**src/rtl/riscv_mem_arbiter.sv**
```systemverilog
// riscv_mem_arbiter: round-robin share of one memory port between fetch and data requesters,
// one transaction in flight, with a response timeout that forces an error completion.
module riscv_mem_arbiter #(
    parameter int ADDR_W  = 32,
    parameter int DATA_W  = 32,
    parameter int TIMEOUT = 255
) (
    input  logic                  clk,
    input  logic                  reset,
    input  logic                  if_req,
    input  logic [ADDR_W-1:0]     if_addr,
    output logic                  if_gnt,
    output logic                  if_rvalid,
    output logic [DATA_W-1:0]     if_rdata,
    output logic                  if_err,
    input  logic                  d_req,
    input  logic                  d_we,
    input  logic [DATA_W/8-1:0]   d_be,
    input  logic [ADDR_W-1:0]     d_addr,
    input  logic [DATA_W-1:0]     d_wdata,
    output logic                  d_gnt,
    output logic                  d_rvalid,
    output logic [DATA_W-1:0]     d_rdata,
    output logic                  d_err,
    output logic                  mem_req,
    output logic                  mem_we,
    output logic [DATA_W/8-1:0]   mem_be,
    output logic [ADDR_W-1:0]     mem_addr,
    output logic [DATA_W-1:0]     mem_wdata,
    input  logic                  mem_gnt,
    input  logic                  mem_rvalid,
    input  logic [DATA_W-1:0]     mem_rdata,
    input  logic                  mem_err,
    output logic                  busy,
    output logic                  owner
);
    localparam logic [15:0] TO_LAST = 16'(TIMEOUT - 1);

    typedef enum logic [1:0] {IDLE, ISSUE, WAIT_RESP} state_t;

    state_t            state;
    logic              prio;
    logic [15:0]       count;
    logic              done;
    logic [DATA_W-1:0] resp_data;
    logic              resp_err;

    // prio = 1 favours data; grants are masked while reset is held so every output reads 0
    assign d_gnt     = !reset && state == IDLE && d_req && (!if_req || prio);
    assign if_gnt    = !reset && state == IDLE && if_req && !d_gnt;
    assign mem_req   = state == ISSUE;
    assign busy      = state != IDLE;
    assign done      = state == WAIT_RESP && (mem_rvalid || count == TO_LAST);
    assign resp_data = (mem_rvalid && !mem_we) ? mem_rdata : '0;
    assign resp_err  = !mem_rvalid || mem_err;

    always_ff @(posedge clk or posedge reset) begin
        if (reset) begin
            state     <= IDLE;
            prio      <= 1'b1;
            owner     <= 1'b0;
            count     <= '0;
            mem_we    <= 1'b0;
            mem_be    <= '0;
            mem_addr  <= '0;
            mem_wdata <= '0;
            if_rvalid <= 1'b0;
            if_rdata  <= '0;
            if_err    <= 1'b0;
            d_rvalid  <= 1'b0;
            d_rdata   <= '0;
            d_err     <= 1'b0;
        end else begin
            if_rvalid <= 1'b0;
            d_rvalid  <= 1'b0;
            case (state)
                IDLE: if (d_gnt || if_gnt) begin
                    state     <= ISSUE;
                    owner     <= d_gnt;
                    mem_we    <= d_gnt && d_we;
                    mem_be    <= d_gnt ? d_be : '1;
                    mem_addr  <= d_gnt ? d_addr : if_addr;
                    mem_wdata <= d_gnt ? d_wdata : '0;
                end
                ISSUE: if (mem_gnt) begin
                    state <= WAIT_RESP;
                    count <= '0;
                end
                WAIT_RESP: begin
                    count <= count + 16'd1;
                    if (done) begin
                        state <= IDLE;
                        prio  <= !owner;
                        if (owner) begin
                            d_rvalid <= 1'b1;
                            d_rdata  <= resp_data;
                            d_err    <= resp_err;
                        end else begin
                            if_rvalid <= 1'b1;
                            if_rdata  <= resp_data;
                            if_err    <= resp_err;
                        end
                    end
                end
                default: state <= IDLE;
            endcase
        end
    end
endmodule

```
**config.mk**
```make
export PLATFORM = asap7
export DESIGN_NAME = riscv_mem_arbiter
export DESIGN_NICKNAME = d
export VERILOG_FILES = /design/src/rtl/riscv_mem_arbiter.sv
export SDC_FILE = /design/constraint.sdc
export NUM_CORES = 1
export LEC_CHECK = 0
export BUFFER_PORTS_ARGS = -buffer_cell BUFx3_ASAP7_75t_R
export CORE_UTILIZATION = 55
export CORNER = BC
export CTS_BUF_LIST = BUFx8_ASAP7_75t_R BUFx16f_ASAP7_75t_R
export CTS_CLUSTER_SIZE = 20
export DETAILED_ROUTE_END_ITERATION = 7
export PLACE_DENSITY = 0.95
export SYNTH_ARGS = -nofsm -noshare
export SYNTH_HDL_FRONTEND = slang
export SYNTH_SLANG_ARGS = --single-unit
```
**constraint.sdc**
```tcl
# times in ps, capacitances in fF
create_clock -name clk -period 1060 [get_ports clk]
set_input_delay 212 -clock clk [delete_from_list [all_inputs] [get_ports clk]]
set_output_delay 212 -clock clk [all_outputs]
set_load 2 [all_outputs]
```
# After elaboration in Yosys (flattened, before gate mapping)
# Cells that the tools add are included.
dict set report word_totals {
  reg_bits 157
  latch_bits 0
  ramBits 0
  mem_bits_ro 0
  mem_count 0
}
dict set report op_classes {
  addsub 1
  multipliers 0
  div_mod_pow 0
  order_cmp 0
  eq_ne 6
  shifts 0
  muxes 16
  bitwise 1
  n_reduce_logical 27
}
# operator count
set ops {}
lappend ops {{$mux 32} 3}
lappend ops {{$pmux 16 s2} 1}
lappend ops {{$add 16x1->16 const B} 1}
lappend ops {{$eq 16x8->1 const B} 1}
lappend ops {{$mux 16} 1}
lappend ops {{$reduce_and 3->1} 3}
lappend ops {{$logic_and 1x1->1} 8}
lappend ops {{$logic_not 1->1} 6}
lappend ops {{$mux 1} 6}
lappend ops {{$mux 2} 3}
lappend ops {{$pmux 2 s3} 1}
lappend ops {{$reduce_and 2->1} 3}
lappend ops {{$logic_or 1x1->1} 4}
lappend ops {{$mux 4} 1}
lappend ops {{$ne 2x1->1 const B} 2}
lappend ops {{$reduce_bool 2->1} 2}
lappend ops {{$eq 2x1->1 const B} 1}
lappend ops {{$eq 2x2->1 const B} 1}
lappend ops {{$logic_not 2->1} 1}
lappend ops {{$ne 2x2->1 const B} 1}
lappend ops {{$not 1->1} 1}

# Depth between registers and ports, before layout
# Gate-level depths: netlist (run 1).
dict set report depth {
  depth_word 9
  mapped_depth 8
  depth_no_buf 5
}

# Worst setup path after synthesis (run 1)
# No wires, ideal clock.
dict set report synth_path {
  kind {input -> output}
  start {input port reset}
  end {output port if_gnt}
  arrival_time_ps 301.4
  required_ps 848.0
  slack_ps 546.6
  path_stages 5
  n_path_buf 2
  cell_sequence {NOR2x1 -> OA211x2 -> BUFx3 -> NOR2x2 -> BUFx3}
}
dict set report synth_between {
  elab_chain_len 6
  elab_cells_between_ends 7
  classes_between {7 x reduce/logical}
}
# item line
set synth_lines {}
lappend synth_lines {{from (decl)} 9} ;# input logic reset,
lappend synth_lines {{$logic_not 1->1 (no source line) *} --}
lappend synth_lines {{$logic_and 1x1->1 *} {49, 50}}
lappend synth_lines {{$logic_and 1x1->1 (2 in series)} 49} ;# assign d_gnt = !reset && state == IDLE && d_req && (!if_req || prio);
lappend synth_lines {{$logic_not 1->1} 50} ;# assign if_gnt = !reset && state == IDLE && if_req && !d_gnt;
lappend synth_lines {{$logic_and 1x1->1 *} 50}
lappend synth_lines {{to (decl)} 12} ;# output logic if_gnt,
# Mark *: on every way between the ends. The rest lies on a longest branch, timed or not.

# Worst setup path after layout (run 1)
# Ends and elaborated chain as after synthesis.

==> impl_metrics.tcl, run 1 <==
set metrics [dict create \
    status "completed" \
    worstSetupPathType "primary input to output pin" \
    m4_usage 0.0545 \
    final.setup_skew_ps 6.57 \
    hpwl_microns 1860 \
    synth-main-ff-cell "DFFASRHQNx1" \
    insertion_delay_ps 60 \
    critPathMaxFanout 72 \
    drc 0 \
    cp_slowest_cell "OA211x2" \
    r2r_start "state[0]$_DFFE_PP0P_" \
    fin_crit_sh 0.639 \
    cpMostUsedCell "BUFx3" \
    num_io_pins 282 \
    worstMarginPinSlew_ps 186 \
    grt_max_degree 73 \
    synth.cell_area_sq_um 98.1 \
    synth-seq-area-share 0.607 \
    num_antenna_cells 0 \
    critPathTopFamily "simple AND/OR/NAND/NOR gates" \
    clock_sinks 157 \
    holdWs_ps 40.0 \
    ant_nets 0 \
    finalSetupViolCount 0 \
    cts.clk_slew.worst_paths_ps 10 \
    ctsResizeCount 0 \
    synthToLayoutAreaGrowth_pct 39.3 \
    via_per_inst 6.89 \
    final-hold-violation-count 0 \
    avgSynthCellArea_sq_um 0.158 \
    holdPathStages 1 \
    grt_pass1_wl_microns 3800 \
    crit_buf_inv 2 \
    cts_root_buffer "BUFx8" \
    async_reset_ff_frac 1.00 \
    setup_tns_ps 0 \
    p_leak_uw 0.0608 \
    rsz0062_at_grt "false" \
    use_m3 0.254 \
    post-cts-setup-buffer-count 0 \
    r2r_cells 5 \
    numCtsBuffers 17 \
    start_util 0.558 \
    crit_path_cell_trace "BUFx3 > NOR2x1 > OA211x2 > NOR2x2 > BUFx3" \
    slew_headroom 0.420 \
    htree_levels 4 \
    drt_first_pass_iters 4 \
    design_area_sq_um 137 \
    grt.busiest_layer "M2" \
    wl_per_cell_microns 2.19 \
    synth_cell_type_count 29 \
    place_congestion 0.604 \
    die_x_microns 15.4 \
    yosys.area.top_type "DFFASRHQNx1" \
    holdCritPathClass "flop to flop" \
    grt_overflow 0 \
    drt-initial-drc-count 411 \
    synth-seq-cells 157 \
    place_area_sq_um 130 \
    reg2reg_to "mem_addr[3]$_DFFE_PP0P_" \
    cp.required_ps 848 \
    cp.arrival_ps 465 \
    worstHoldStart "d_err$_DFFE_PP0P_" \
    synth.area.top_cells "DFFASRHQNx1, AO22x1, AO32x1" \
    synth_cells 622 \
    fillCellCount 712 \
    endpoint_kind "output pin" \
    crit_path_max_incr_delay_ps 79 \
    hold_path_end "d_err$_DFFE_PP0P_" \
    ys_warn_count 1 \
    nets 1181 \
    grt_pass1_vias 7548 \
    clk_path_buf_depth 2 \
    drive_gt1_frac 0.326 \
    die_area_sq_um 236 \
    start_kind "primary input" \
    slew_viol_final 0 \
    fp.dieH_microns 15.4 \
    max_clock_freq_mhz 1480 \
    core-area_sq_um 176 \
    synth_top_area_share 0.607 \
    vias 7932 \
    cts_tree "built" \
    timing.reg2reg.setup_slack_ps 724 \
    rows 49 \
    layout_min_cycle_time_ps 677 \
    powerDensity_nw_per_um2 7890 \
    final_common_cell "BUFx3" \
    peakVddDrop_mv 2.71 \
    layout_common_cells "BUFx3, INVx1, DFFASRHQNx1, TIEHIx1, AO22x1" \
    maxCapViolations 0 \
    cts_hold_buf 0 \
    globalRoutem2Util 0.268 \
    routed_wirelength_microns 2530 \
    numPortBuffers 281 \
    grt.total_usage 0.129 \
]
[cells in the mapped netlist, types with 5 or more instances]
| cell type | number |
|---|---|
| AND2x2 | 8 |
| AND3x1 | 11 |
| AO21x1 | 48 |
| AO22x1 | 65 |
| AO32x1 | 64 |
| BUFx2 | 37 |
| DFFASRHQNx1 | 157 |
| INVx1 | 167 |
| NAND2x1 | 5 |
| NOR2x1 | 9 |
| OA211x2 | 7 |
| OR2x2 | 5 |
| OR3x1 | 9 |
[through the flow]
| stage | instances | worst slack (ps) | power (uW) | utilization |
|---|---|---|---|---|
| 3_3_place_gp | 1119 | 412 | 808 | 0.737 |
| 4_1_cts | 1152 | 410 | 1080 | 0.777 |
| 3_5_place_dp | 1120 | 409 | 816 | 0.739 |
| 5_1_grt | 1152 | 393 | 1110 | 0.777 |
| 2_1_floorplan | 778 | 440 | 632 | - |
| 6_report | 1152 | 383 | 1080 | 0.777 |
[per-layer routing]
layer | vias to the layer above | routed length (microns)
M4 | 208 | 409
M5 | 0 | 219
M2 | 4113 | 680
M1 | 2791 | -
M6 | 0 | 0
M3 | 820 | 1220
M7 | - | 0
[registers in the layout (all words and copies together) (netlist names)]
signal and cells:
d_rdata 32, if_rdata 32, mem_addr 32, mem_wdata 32
count 16, mem_be 4, state 2, d_err 1
d_rvalid 1, if_err 1, if_rvalid 1, mem_we 1
owner 1, prio 1
[kinds of logic (layout without fill, tap and decap cells)]
family | count (synthesis) | count (layout) | synth area share
buffers and inverters | 208 | 484 | 0.106
AOI/OAI and AO/OA | 199 | 199 | 0.233
DFF | 157 | 157 | 0.607
and+or+nand+nor | 57 | 57 | 0.0538
other | 1 | 157 | 0.000446
[worst register-to-register path, stage by stage, from the launching register on]
cell and delay [ps]:
DFFASRHQNx1 71, NAND2x2 15, NOR2x1 14, OA211x2 79, NOR2x2 103, AO21x1 46
[area by class of cell]
cell class	count	area (sq um)	area share
Clock inverter	13	1.11	0.00811
Timing Repair Buffer	284	25.1	0.184
Tap cell	98	2.86	0.0209
Inverter	168	7.44	0.0544
Sequential cell	157	59.5	0.436
Clock buffer	19	5.66	0.0414
Multi-Input combinational cell	256	28.1	0.206
Tie cell	157	6.87	0.0503
[report_power, final]
part	switching, uW	internal [uW]
clock	103	160
combinational	218	223
sequential	37.2	338
[worst max-delay path by stage]
stage / from / end / depth (start not counted)
2_1_floorplan: reset / prio$_DFFE_PP1P_ / 1
3_3_place_gp: reset / if_gnt / 5
3_5_place_dp: reset / if_gnt / 5
4_1_cts: reset / if_gnt / 5
5_1_grt: reset / if_gnt / 5
6_report: reset / if_gnt / 5
No activity file was read; power rests on OpenSTA's default activity.
==> run 2, diff against run 1 <==
--- a/config.mk
+++ b/config.mk
@@ -6,12 +6,12 @@
 export NUM_CORES = 1
 export LEC_CHECK = 0
 export BUFFER_PORTS_ARGS = -buffer_cell BUFx3_ASAP7_75t_R
-export CORE_UTILIZATION = 55
+export CORE_UTILIZATION = 46
 export CORNER = BC
 export CTS_BUF_LIST = BUFx8_ASAP7_75t_R BUFx16f_ASAP7_75t_R
 export CTS_CLUSTER_SIZE = 20
 export DETAILED_ROUTE_END_ITERATION = 7
-export PLACE_DENSITY = 0.95
+export PLACE_DENSITY = 0.89
 export SYNTH_ARGS = -nofsm -noshare
 export SYNTH_HDL_FRONTEND = slang
 export SYNTH_SLANG_ARGS = --single-unit
==> constraint.sdc (replaced) <==
# times in ps, capacitances in fF
create_clock -name clk -period 595 [get_ports clk]
set_input_delay 119 -clock clk [delete_from_list [all_inputs] [get_ports clk]]
set_output_delay 119 -clock clk [all_outputs]
set_load 2 [all_outputs]
==> run 2 against run 1 <==
Net effect: worst setup slack got worse by 230 ps; clock skew rose by 3.1 ps; wire length fell by 5.2%; hold slack improved by 0.69 ps; clock power rose by 84%; highest routed layer unchanged; critical path depth rose by 1; largest cell class unchanged; via count fell by 1.3%; die area rose by 17%; critical endpoint unchanged; clock-buffer cell count fell by 1; register-to-register slack got worse by 410 ps; sequential cell count did not move; final cell count rose by 0.78%.
==> impl_metrics.tcl, run 2 (synthesis results as in run 1) <==
set metrics [dict create \
    numCtsBuffers 17 \
    cts_tree "built" \
    vias 7831 \
    worstMarginPinSlew_ps 181 \
    htree_levels 4 \
    max_clock_freq_mhz 2240 \
    fin_crit_sh 0.750 \
    numPortBuffers 281 \
    grt_max_degree 73 \
    finalSetupViolCount 0 \
    die_area_sq_um 276 \
    maxCapViolations 0 \
    final_util 0.665 \
    cp.arrival_ps 327 \
    final-hold-violation-count 0 \
    synthToLayoutAreaGrowth_pct 40.8 \
    drive_gt1_frac 0.328 \
    ant_nets 0 \
    crit_path_max_incr_delay_ps 71 \
    grt_pass1_wl_microns 3730 \
    crit_path_cell_trace "NAND2x2 > NOR2x1 > OAI21x1 > BUFx3 > NOR2x2 > BUFx3" \
    cp_slowest_cell "DFFASRHQNx1" \
    via_per_inst 6.75 \
    start_kind "flop" \
    hpwl_microns 1790 \
    layout_common_cells "BUFx3, INVx1, DFFASRHQNx1, TIEHIx1, AO22x1" \
    cts_hold_buf 0 \
    cts.clk_slew.worst_paths_ps 12 \
    grt_overflow 0 \
    grt_pass1_vias 7290 \
    status "completed" \
    cpMostUsedCell "BUFx3" \
    start_util 0.472 \
    cts_root_buffer "BUFx8" \
    rows 53 \
    clk_path_buf_depth 2 \
    drt-initial-drc-count 225 \
    final.setup_skew_ps 9.70 \
    die_x_microns 16.6 \
    fillCellCount 1041 \
    drt_first_pass_iters 4 \
    drc 0 \
    insertion_delay_ps 63 \
    clock_sinks 157 \
    core-area_sq_um 208 \
    critPathMaxFanout 72 \
    powerDensity_nw_per_um2 13900 \
    cp.required_ps 476 \
    layout_min_cycle_time_ps 446 \
    final_common_cell "BUFx3" \
    fp.dieH_microns 16.6 \
    setup_tns_ps 0 \
    peakVddDrop_mv 5.11 \
    slew_viol_final 0 \
    nets 1182 \
    grt.total_usage 0.105 \
    endpoint_kind "output pin" \
    holdCritPathClass "flop to flop" \
    routed_wirelength_microns 2400 \
    rsz0062_at_grt "false" \
    num_antenna_cells 0 \
    slew_headroom 0.434 \
    place_congestion 0.578 \
    p_leak_uw 0.0608 \
    wl_per_cell_microns 2.06 \
    worstSetupPathType "flop to output pin" \
    num_io_pins 282 \
    post-cts-setup-buffer-count 0 \
    ctsResizeCount 0 \
]
==> run 2: per-layer routing <==
layer	wire length (microns)	up-vias	global-route usage
M7	0	-	0
M6	0	0	0
M5	184	0	0.0511
M4	348	197	0.0467
M3	1150	758	0.200
M2	717	4083	0.224
M1	-	2793	-
==> run 2: cell type report <==
type / instances / area [sq um] / share of cell area
clock buffer: 18 / 5.48 / 0.0397
tie: 157 / 6.87 / 0.0497
clock inverter: 14 / 2.71 / 0.0196
sequential: 157 / 59.5 / 0.431
tap: 106 / 3.09 / 0.0224
inverter: 168 / 7.44 / 0.0538
multi-input combinational: 256 / 28.1 / 0.203
timing repair buffer: 285 / 24.9 / 0.180
==> run 2: worst paths after layout <==
check / start / end / slack [ps] / cells past startpoint
worst min-delay path: if_err$_DFFE_PP0P_ / if_err$_DFFE_PP0P_ / 41 / 1
max in group asynchronous: reset / if_rdata[0]$_DFFE_PP0P_ / 383 / 3
min in group asynchronous: reset / mem_wdata[30]$_DFFE_PP0P_ / 72 / 2
worst max-delay path: state[0]$_DFFE_PP0P_ / if_gnt / 149 / 6
worst max register to register: state[0]$_DFFE_PP0P_ / mem_addr[3]$_DFFE_PP0P_ / 319 / 6
worst min register to register: if_err$_DFFE_PP0P_ / if_err$_DFFE_PP0P_ / 41 / 1
==> run 2: stage by stage <==
stage | area (sq um) | total power [uW] | hold WS [ps] | cells | setup slack, ps
4_1_cts | 138 | 1930 | 41.0 | 1161 | 154
3_5_place_dp | 130 | 1450 | 40.4 | 1129 | 175
6_report | 138 | 1920 | 40.7 | 1161 | 149
5_1_grt | 138 | 1980 | 41.9 | 1161 | 134
2_1_floorplan | 105 | 1130 | 38.1 | 778 | 68.4
3_3_place_gp | 130 | 1440 | 39.8 | 1129 | 178
==> run 2: worst max-delay path: cells and delay by family (launching register included) <==
family | cells | cell delay [ps]
and+or+nand+nor | 3 | 93
buffers and inverters | 2 | 78
DFF | 1 | 71
AOI/OAI and AO/OA | 1 | 7
==> run 2: where the power goes <==
group	switching, uW	internal [uW]
clock network	198	284
registers	65.0	601
logic	379	396
==> run 3, diff against run 2 <==
--- a/config.mk
+++ b/config.mk
@@ -5,13 +5,14 @@
 export SDC_FILE = /design/constraint.sdc
 export NUM_CORES = 1
 export LEC_CHECK = 0
+export ABC_AREA = 1
 export BUFFER_PORTS_ARGS = -buffer_cell BUFx3_ASAP7_75t_R
-export CORE_UTILIZATION = 46
+export CORE_UTILIZATION = 54
 export CORNER = BC
 export CTS_BUF_LIST = BUFx8_ASAP7_75t_R BUFx16f_ASAP7_75t_R
 export CTS_CLUSTER_SIZE = 20
 export DETAILED_ROUTE_END_ITERATION = 7
-export PLACE_DENSITY = 0.89
+export PLACE_DENSITY = 0.94
 export SYNTH_ARGS = -nofsm -noshare
 export SYNTH_HDL_FRONTEND = slang
 export SYNTH_SLANG_ARGS = --single-unit
==> constraint.sdc (replaced) <==
# times in ps, capacitances in fF
create_clock -name clk -period 430 [get_ports clk]
set_input_delay 86 -clock clk [delete_from_list [all_inputs] [get_ports clk]]
set_output_delay 86 -clock clk [all_outputs]
set_load 2 [all_outputs]
==> run 3 against run 2 <==
Net effect: clock-buffer cell count is the same; largest cell class unchanged; worst setup slack lost 33 ps; utilization grew 4.7 points; critical path type is now primary input to output pin; clock skew shrank 5.6 ps; register-to-register slack lost 190 ps; global-route usage grew 1.8 points; combinational power grew 87%; synthesized area grew 27%; cell area grew 18%; sequential power grew 33%.
==> impl_metrics.tcl, run 3 <==
set metrics [dict create \
    status "completed" \
    endpoint_kind "output pin" \
    num_io_pins 282 \
    cp.arrival_ps 228 \
    setup_tns_ps 0 \
    grt_max_degree 73 \
    synth_xor_area_frac 0.00642 \
    worstHoldStart "d_addr[16]" \
    synth.area.top_cells "DFFASRHQNx1, OAI21x1, NAND3x1" \
    p_sw_uw 1200 \
    start_kind "primary input" \
    insertion_delay_ps 58 \
    clock_power_share 0.210 \
    nets 1412 \
    finalSetupViolCount 0 \
    yosysMostFrequentCell "INVx1" \
    p_int_uw 1760 \
    grt.total_usage 0.124 \
    slew_viol_final 0 \
    maxCapViolations 0 \
    switching_share 0.407 \
    synthSimpleGateAreaFrac 0.228 \
    ant_nets 0 \
    cts_hold_buf 0 \
    synth-seq-area-share 0.477 \
    routed_wirelength_microns 3010 \
    synth_cell_type_count 29 \
    place_ws_ps 114 \
    num_antenna_cells 0 \
    cts_tree "built" \
    place_congestion 0.607 \
    routedLengthm2_microns 886 \
    wl_per_cell_microns 2.16 \
    layout_common_cells "BUFx3, INVx1, DFFASRHQNx1, TIEHIx1, NAND2x1" \
    hpwl_microns 2280 \
    startpoint "reset" \
    final-hold-violation-count 0 \
    power_frac_comb 0.491 \
    worstMarginPinSlew_ps 238 \
    htree_levels 4 \
    fillCellCount 1070 \
    powerDensity_nw_per_um2 18100 \
    drc 0 \
    cp.required_ps 344 \
    layout_min_cycle_time_ps 314 \
    final.setup_skew_ps 4.10 \
    wl_m4_microns 504 \
    start_util 0.544 \
    critPathMaxFanout 27 \
    yosys.area.top_type "DFFASRHQNx1" \
    via_per_inst 6.88 \
    async_reset_ff_frac 1.00 \
    drt_first_pass_iters 4 \
    yosys-top-cells-count "INVx1, DFFASRHQNx1, NAND2x1" \
    cts.clk_slew.worst_paths_ps 13 \
    max_clock_freq_mhz 3180 \
    ctsResizeCount 0 \
    synthAdderAreaFrac 0 \
    synth_comb_area_leader "simple AND/OR/NAND/NOR gates" \
    vias 9590 \
    r2r_start "state[0]$_DFFE_PP0P_" \
    grt_pass1_vias 9312 \
    rows 56 \
    holdCritPathClass "primary input to flop" \
    synth.cell_area_sq_um 125 \
    synth-compound-area-share 0.190 \
    numPortBuffers 281 \
    synth_cells 856 \
    slew_headroom 0.257 \
    worstSetupPathType "primary input to output pin" \
    grt_overflow 0 \
    worst_slack_ps 116 \
    post-cts-setup-buffer-count 0 \
    avgSynthCellArea_sq_um 0.146 \
    drive_gt1_frac 0.277 \
    die_x_microns 17.2 \
    synth_top_area_share 0.477 \
    clk_path_buf_depth 2 \
    wl_m3_microns 1470 \
    core-area_sq_um 229 \
    synth-main-ff-cell "DFFASRHQNx1" \
    grt_pass1_wl_microns 4740 \
    die_area_sq_um 296 \
    numCtsBuffers 17 \
    final_common_cell "BUFx3" \
    fp.dieH_microns 17.2 \
    peakVddDrop_mv 6.28 \
    cts_root_buffer "BUFx8" \
    p_leak_uw 0.0809 \
    clock_sinks 157 \
    final_util 0.711 \
    dp_cells 1365 \
    final_cells 1394 \
    drt-initial-drc-count 185 \
    ys_warn_count 1 \
    seq_power_share 0.298 \
    synthToLayoutAreaGrowth_pct 30.8 \
    rsz0062_at_grt "false" \
    synth-seq-cells 157 \
    fin_crit_sh 0.730 \
]
run 3: final timing paths:
kind | end | slack, ps | depth (start not counted)
setup / recovery | if_gnt | 116 | 8
hold / removal | mem_addr[16]$_DFFE_PP0P_ | 35 | 3
setup reg to reg | if_rdata[17]$_DFFE_PP0P_ | 126 | 8
hold reg to reg | if_err$_DFFE_PP0P_ | 40 | 1
max in group asynchronous | mem_addr[8]$_DFFE_PP0P_ | 274 | 3
min in group asynchronous | if_rdata[3]$_DFFE_PP0P_ | 41 | 2
run 3: routing by layer:
metal  vias up  GRT usage  share of wire
M1        3448          -              -
M2        5138      0.250           0.29
M3         858      0.245           0.49
M4         144     0.0732           0.17
M5           2     0.0429          0.049
M6           0          0              0
M7           -          0              0
run 3: power by group through the flow:
| stage | registers, uW | logic (uW) | clock network [uW] |
|---|---|---|---|
| after floorplan | 882 | 991 | 0 |
| after global placement | 888 | 1430 | 0 |
| after detailed placement | 893 | 1450 | 0 |
| after CTS | 885 | 1460 | 624 |
| after global routing | 892 | 1510 | 642 |
| final | 883 | 1450 | 623 |
run 3: cell type report:
| type | instances | area (sq um) | area share |
|---|---|---|---|
| Clock inverter | 11 | 0.860 | 0.00527 |
| Clock buffer | 18 | 5.48 | 0.0336 |
| Tie cell | 157 | 6.87 | 0.0421 |
| Timing Repair Buffer | 300 | 26.6 | 0.163 |
| Tap cell | 112 | 3.27 | 0.0200 |
| Multi-Input combinational cell | 467 | 53.0 | 0.325 |
| Sequential cell | 157 | 59.5 | 0.365 |
| Inverter | 172 | 7.63 | 0.0467 |
run 3: worst max-delay path, stage by stage:
cell	delay, ps
BUFx3	12
INVx3	21
NAND2x1	21
INVx1	15
AND3x1	22
INVx3	8
AND3x1	17
BUFx3	14
run 3: metrics by stage:
stage,total power (uW),hold slack [ps],area (sq um)
2_1_floorplan,1870,38.1,132
3_3_place_gp,2320,39.9,157
3_5_place_dp,2340,40.1,157
4_1_cts,2960,34.5,163
5_1_grt,3050,34.1,163
6_report,2960,34.6,163
run 3: kinds of logic (layout without fill, tap and decap cells):
family	after synthesis	in the layout
AND/OR/NAND/NOR	265	265
flip-flops	157	157
buffers and inverters	231	501
other	1	157
AO/OA/AOI/OAI	197	197
XOR/XNOR	5	5
